===== src/rtl/fp_uart_rx_byte.sv =====
// ---------------------------------------------------------------------------
// fp_uart_rx_byte
//   8N1 UART receiver for a fingerprint sensor serial link. The line is
//   synchronized, a frame starts on a falling edge, and each bit is sampled
//   near the centre of its bit period. A byte whose stop bit reads low is
//   dropped and reported as a framing error.
//
// Parameters
//   CLK_FREQ   system clock frequency in Hz
//   BAUD       serial bit rate; BAUD_DIV = CLK_FREQ/BAUD clocks per bit
//
// Ports
//   clk         in   system clock, rising edge
//   rst_n       in   asynchronous active-low reset
//   rxd         in   asynchronous serial input, idle high
//   data_byte   out  [7:0] last correctly framed byte (LSB received first)
//   byte_valid  out  one-cycle pulse, data_byte freshly loaded
//   rx_busy     out  high while a frame is being received
//   frame_err   out  one-cycle pulse when a stop bit samples low
//
// Build option
//   FP_UART_RX_MAJORITY_EN  when defined, each bit is the 2-of-3 majority of
//                           samples at BAUD_DIV/2-1, BAUD_DIV/2, BAUD_DIV/2+1,
//                           decided at BAUD_DIV/2+1 (one clock later than the
//                           default single sample at BAUD_DIV/2).
// ---------------------------------------------------------------------------
module fp_uart_rx_byte #(
    parameter int CLK_FREQ = 50000000,
    parameter int BAUD     = 57600
) (
    input  logic       clk,
    input  logic       rst_n,
    input  logic       rxd,
    output logic [7:0] data_byte,
    output logic       byte_valid,
    output logic       rx_busy,
    output logic       frame_err
);

    localparam int BAUD_DIV = CLK_FREQ / BAUD;
    localparam int HALF     = BAUD_DIV / 2;
    localparam int CNT_W    = (BAUD_DIV > 2) ? $clog2(BAUD_DIV) : 1;

    localparam logic [CNT_W-1:0] CNT_LAST = CNT_W'(BAUD_DIV - 1);
`ifdef FP_UART_RX_MAJORITY_EN
    localparam logic [CNT_W-1:0] CNT_S0     = CNT_W'(HALF - 1);
    localparam logic [CNT_W-1:0] CNT_S1     = CNT_W'(HALF);
    localparam logic [CNT_W-1:0] CNT_DECIDE = CNT_W'(HALF + 1);
`else
    localparam logic [CNT_W-1:0] CNT_DECIDE = CNT_W'(HALF);
`endif

    localparam logic [2:0] S_IDLE      = 3'd0;
    localparam logic [2:0] S_START     = 3'd1;
    localparam logic [2:0] S_DATA      = 3'd2;
    localparam logic [2:0] S_STOP      = 3'd3;
    localparam logic [2:0] S_WAIT_HIGH = 3'd4;

    logic             rxd_meta_q, rxd_sync_q, rxd_prev_q;
    logic [1:0]       flush_q, flush_d;
    logic             line_ok_q, line_ok_d;
    logic [2:0]       state_q, state_d;
    logic [CNT_W-1:0] cnt_q, cnt_d;
    logic [2:0]       idx_q, idx_d;
    logic [7:0]       shift_q, shift_d;
    logic [7:0]       data_byte_q, data_byte_d;
    logic             byte_valid_q, byte_valid_d;
    logic             rx_busy_q, rx_busy_d;
    logic             frame_err_q, frame_err_d;
    logic             bit_val;
    logic             sample_now;
    logic             fall_edge;

`ifdef FP_UART_RX_MAJORITY_EN
    logic samp0_q, samp0_d;
    logic samp1_q, samp1_d;

    always_comb begin
        samp0_d = (cnt_q == CNT_S0) ? rxd_sync_q : samp0_q;
        samp1_d = (cnt_q == CNT_S1) ? rxd_sync_q : samp1_q;
        bit_val = (samp0_q & samp1_q) | (samp0_q & rxd_sync_q) | (samp1_q & rxd_sync_q);
    end

    always_ff @(posedge clk or negedge rst_n) begin
        if (!rst_n) begin
            samp0_q <= 1'b0;
            samp1_q <= 1'b0;
        end else begin
            samp0_q <= samp0_d;
            samp1_q <= samp1_d;
        end
    end
`else
    assign bit_val = rxd_sync_q;
`endif

    assign sample_now = (cnt_q == CNT_DECIDE);

    // The synchronizer resets to 1, so a line held low across reset release
    // would look like a falling edge. Edges only count once the pipeline
    // holds real samples and the line has actually been seen high.
    always_comb begin
        flush_d   = {flush_q[0], 1'b1};
        line_ok_d = line_ok_q | (flush_q[1] & rxd_sync_q);
    end

    assign fall_edge = line_ok_q & rxd_prev_q & ~rxd_sync_q;

    always_comb begin
        state_d      = state_q;
        cnt_d        = cnt_q;
        idx_d        = idx_q;
        shift_d      = shift_q;
        data_byte_d  = data_byte_q;
        byte_valid_d = 1'b0;
        frame_err_d  = 1'b0;
        rx_busy_d    = rx_busy_q;

        if (state_q == S_START || state_q == S_DATA || state_q == S_STOP) begin
            cnt_d = (cnt_q == CNT_LAST) ? '0 : cnt_q + CNT_W'(1);
        end else begin
            cnt_d = '0;
        end

        case (state_q)
            S_IDLE: begin
                idx_d = '0;
                if (fall_edge) begin
                    state_d   = S_START;
                    rx_busy_d = 1'b1;
                end
            end
            S_START: begin
                if (sample_now && bit_val) begin
                    // Start bit did not hold low: treat as a glitch.
                    state_d   = S_IDLE;
                    rx_busy_d = 1'b0;
                    cnt_d     = '0;
                end else if (cnt_q == CNT_LAST) begin
                    state_d = S_DATA;
                    idx_d   = '0;
                end
            end
            S_DATA: begin
                if (sample_now) begin
                    shift_d = {bit_val, shift_q[7:1]};
                end
                if (cnt_q == CNT_LAST) begin
                    if (idx_q == 3'd7) begin
                        state_d = S_STOP;
                        idx_d   = '0;
                    end else begin
                        idx_d = idx_q + 3'd1;
                    end
                end
            end
            S_STOP: begin
                if (sample_now) begin
                    rx_busy_d = 1'b0;
                    cnt_d     = '0;
                    if (bit_val) begin
                        data_byte_d  = shift_q;
                        byte_valid_d = 1'b1;
                        state_d      = S_IDLE;
                    end else begin
                        frame_err_d = 1'b1;
                        state_d     = S_WAIT_HIGH;
                    end
                end
            end
            S_WAIT_HIGH: begin
                if (rxd_sync_q) begin
                    state_d = S_IDLE;
                end
            end
            default: begin
                state_d   = S_IDLE;
                rx_busy_d = 1'b0;
            end
        endcase
    end

    always_ff @(posedge clk or negedge rst_n) begin
        if (!rst_n) begin
            rxd_meta_q   <= 1'b1;
            rxd_sync_q   <= 1'b1;
            rxd_prev_q   <= 1'b1;
            flush_q      <= 2'b00;
            line_ok_q    <= 1'b0;
            state_q      <= S_IDLE;
            cnt_q        <= '0;
            idx_q        <= '0;
            shift_q      <= 8'h00;
            data_byte_q  <= 8'h00;
            byte_valid_q <= 1'b0;
            rx_busy_q    <= 1'b0;
            frame_err_q  <= 1'b0;
        end else begin
            rxd_meta_q   <= rxd;
            rxd_sync_q   <= rxd_meta_q;
            rxd_prev_q   <= rxd_sync_q;
            flush_q      <= flush_d;
            line_ok_q    <= line_ok_d;
            state_q      <= state_d;
            cnt_q        <= cnt_d;
            idx_q        <= idx_d;
            shift_q      <= shift_d;
            data_byte_q  <= data_byte_d;
            byte_valid_q <= byte_valid_d;
            rx_busy_q    <= rx_busy_d;
            frame_err_q  <= frame_err_d;
        end
    end

    assign data_byte  = data_byte_q;
    assign byte_valid = byte_valid_q;
    assign rx_busy    = rx_busy_q;
    assign frame_err  = frame_err_q;

endmodule

===== config.mk =====
export PLATFORM = ihp-sg13g2
export DESIGN_NAME = fp_uart_rx_byte
export DESIGN_NICKNAME = d
export VERILOG_FILES = /design/src/rtl/fp_uart_rx_byte.sv
export SDC_FILE = /design/constraint.sdc
export NUM_CORES = 1
export LEC_CHECK = 0
export ABC_CLOCK_PERIOD_IN_PS = 1200
export BUFFER_PORTS_ARGS = -buffer_cell sg13g2_buf_4
export CORE_ASPECT_RATIO = 0.7
export CORE_MARGIN = 25
export CORE_UTILIZATION = 52
export DETAILED_ROUTE_END_ITERATION = 6
export PLACE_DENSITY = 0.88
export SYNTH_ARGS = -nofsm -noshare
export SYNTH_HDL_FRONTEND = slang
export SYNTH_SLANG_ARGS = --single-unit
export TNS_END_PERCENT = 100

===== constraint.sdc =====
create_clock -name clk -period 1.2 [get_ports clk]
set_input_delay 0.18 -clock clk [delete_from_list [all_inputs] [get_ports clk]]
set_output_delay 0.18 -clock clk [all_outputs]
set_load 0.05 [all_outputs]

==> run metrics <==
drt drc=0; FP Rows=17; number of buffers created by CTS=9; period utilization=0.9758; Die W=145.5 um; drt first-iter violations=82; Hold Buf Count CTS=0; Vias/cell=6.599; Syn Nets=163; Power Dens Cells=821.8 mW/mm^2; H-tree levels=3; post-synth top area share=0.6053; total number of vias=1366; TritonCTS clock tree=done; most area-consuming cells after synthesis=dfrbpq_1 61%, mux2_1 9.8%, nor2_1 3.7%, nand2_1 2.8%, xnor2_1 2.6%; Max-Cap Viols=0; later-pin clock latency in the skew report=230 ps; worst slack at placement=-77.93 ps; vias in the first global route=1365; Tightest Pin Transition=228.2 ps; Yosys reg bits=41; CP arrival=1280 ps; core area=0.006107 sq mm; maximum fanout along the worst path=5; dpl cells=185; Util after Layout=0.6310; DP HPWL=4.308 mm; Critical Path End Type=register; total power=3167 uW; Root Driver=buf_4; Detail Route Antenna Nets=0; max-slew violation count=0; min setup slack post-route=29.07 ps; max-fanout violation count=0; Mapped Area=0.003319 sq mm; Slew HR=0.9090; CP Launch Type=register; syn_area_per_cell=20.74 sq um; area of placed instances=0.003614 sq mm; status=completed; area grow syn2layout=16.13%; WP data required=1310 ps; largest net degree at the start of global routing=9; n_taps=0; fmax=854.0 MHz; Post-Syn Instances=160; Final setup viols=0; global-route wire length before repair=9.136 mm; clock slew seen by the registers of the worst setup and hold paths=40 ps; RSZ-0062 raised after global routing=true; CP Class=reg -> reg; # clock sinks=41; Fin Clk Skew=3.714 ps; Congestion Overflow GR=0; Synth area leader=dfrbpq_1; IO Pins=14; final hold vios=0; VDD IR-drop max=0.008026 V; die height=116.8 um; post-synthesis sequential area ratio=0.6053; initial core utilization=0.5434; Final Cell Area=0.003854 sq mm; worst hold path class=in -> reg; share of cells above drive strength 1=0.2126; Clock Path Buffers=2; ANT cells=0; initial antenna violation count=0; Post-Layout Cell Count=207; Leak=0.1652 uW; DRT Wirelength=5.854 mm; synth unique cells=27; Layout Nets=205; GPL Wtd Cong=0.4691; GRT Util Overall=0.04856; wire length per cell=28.28 um; yosys warns=1; TritonRoute pass-1 iters=4; die area=0.01700 sq mm; PortBufs=13; crit path time final=1171 ps
registers in the layout, summed over array words and instances, names as in the netlist:
signal,flops
flush_q,2
state_q,3
rxd_meta_q,1
rxd_prev_q,1
rx_busy,1
shift_q,8
frame_err,1
byte_valid,1
line_ok_q,1
idx_q,3
cnt_q,10
bit_val,1
data_byte,8
placed cells by master (no fill, tap or decap), types with 6 or more instances in the layout:
cell      instances
nand3_1           7
nand2_1          12
xnor2_1           6
buf_1            15
mux2_1           18
dfrbpq_2          6
buf_4            23
buf_2             7
dfrbpq_1         35
nor2_1           17
inv_1            12
synthesized netlist by cell type:
| cell | count |
|---|---|
| a22oi_1 | 1 |
| o21ai_1 | 3 |
| xor2_1 | 3 |
| or2_1 | 1 |
| tiehi | 1 |
| a221oi_1 | 2 |
| nor3_2 | 2 |
| inv_1 | 5 |
| nor4_2 | 1 |
| nor2b_1 | 1 |
| nand3b_1 | 5 |
| a21o_1 | 5 |
| nor2_1 | 17 |
| buf_1 | 5 |
| mux2_1 | 18 |
| nor3_1 | 5 |
| xnor2_1 | 6 |
| nand2b_1 | 3 |
| nand2_1 | 13 |
| dfrbpq_1 | 41 |
| nor4_1 | 1 |
| nand4_1 | 4 |
| and4_1 | 1 |
| and2_1 | 4 |
| nand3_1 | 7 |
| nand2b_2 | 2 |
| a21oi_1 | 3 |
logic make-up (layout without fill, tap and decap cells):
group / after synthesis / count (layout) / synth area share
compound gates: 14 / 14 / 0.04756
buf+inv: 10 / 57 / 0.01914
other cells: 1 / 1 / 0.002187
simple gates: 67 / 67 / 0.1881
flops: 41 / 41 / 0.6053
mux: 18 / 18 / 0.09842
xor+xnor: 9 / 9 / 0.03937
repair_timing:
item	CTS	global route
cloned	0	0
setup buffers	1	5
gates resized for setup	1	8
pin swaps	2	5
endpoints found under the setup margin	1	28
final cells by class:
| cell class | instances | area (sq um) |
|---|---|---|
| multi-input cells | 108 | 1256 |
| repair buffers | 36 | 375.6 |
| flip-flops and latches | 41 | 2019 |
| tie cells | 1 | 7.258 |
| inverters | 5 | 27.22 |
| clock buffers | 9 | 130.6 |
| fillers | 295 | 2253 |
| clock inverters | 7 | 38.10 |
critical path: stages, from the launching register on:
cell and delay (ps):
dfrbpq_2 200, nand2b_2 120, nor4_2 140, buf_2 150, nand4_1 150, buf_1 130
nor2_1 100, nor3_1 70
report_power, final:
group	internal [uW]	total, uW	switching (uW)
clock	293	600	307
combinational	181	408	226
sequential	2040	2160	123
stage by stage:
step | TNS [ps] | hold WS, ps
6_report | 0 | 71.41
5_1_grt | -38.00 | 49.91
4_1_cts | 0 | 61.83
3_5_place_dp | -77.93 | 186.5
3_3_place_gp | 0 | 185.3
2_1_floorplan | -108.2 | 183.6
final timing paths:
| check | startpoint | end | slack, ps | cells after the start |
|---|---|---|---|---|
| max in group asynchronous | rst_n | data_byte[7]$_DFFE_PN0P_ | 680 | 3 |
| hold / removal | rxd | rxd_meta_q$_DFF_PN1_ | 70 | 2 |
| min in group asynchronous | rst_n | cnt_q[1]$_DFF_PN0_ | 150 | 1 |
| setup / recovery | cnt_q[2]$_DFF_PN0_ | cnt_q[5]$_DFF_PN0_ | 30 | 7 |
| setup reg to reg | cnt_q[2]$_DFF_PN0_ | cnt_q[5]$_DFF_PN0_ | 30 | 7 |
| hold reg to reg | flush_q[0]$_DFF_PN0_ | flush_q[1]$_DFF_PN0_ | 200 | 0 |
layer usage:
metal / wire length [um] / up-vias / share of wire / track usage
Metal4: 467 / 2 / 0.080 / 0.002142
Metal3: 2226 / 73 / 0.38 / 0.06250
Metal2: 3148 / 617 / 0.54 / 0.1395
Metal5: 11 / - / 0.0019 / 0
Metal1: - / 674 / - / -
No activity file was read; power rests on OpenSTA's default activity.
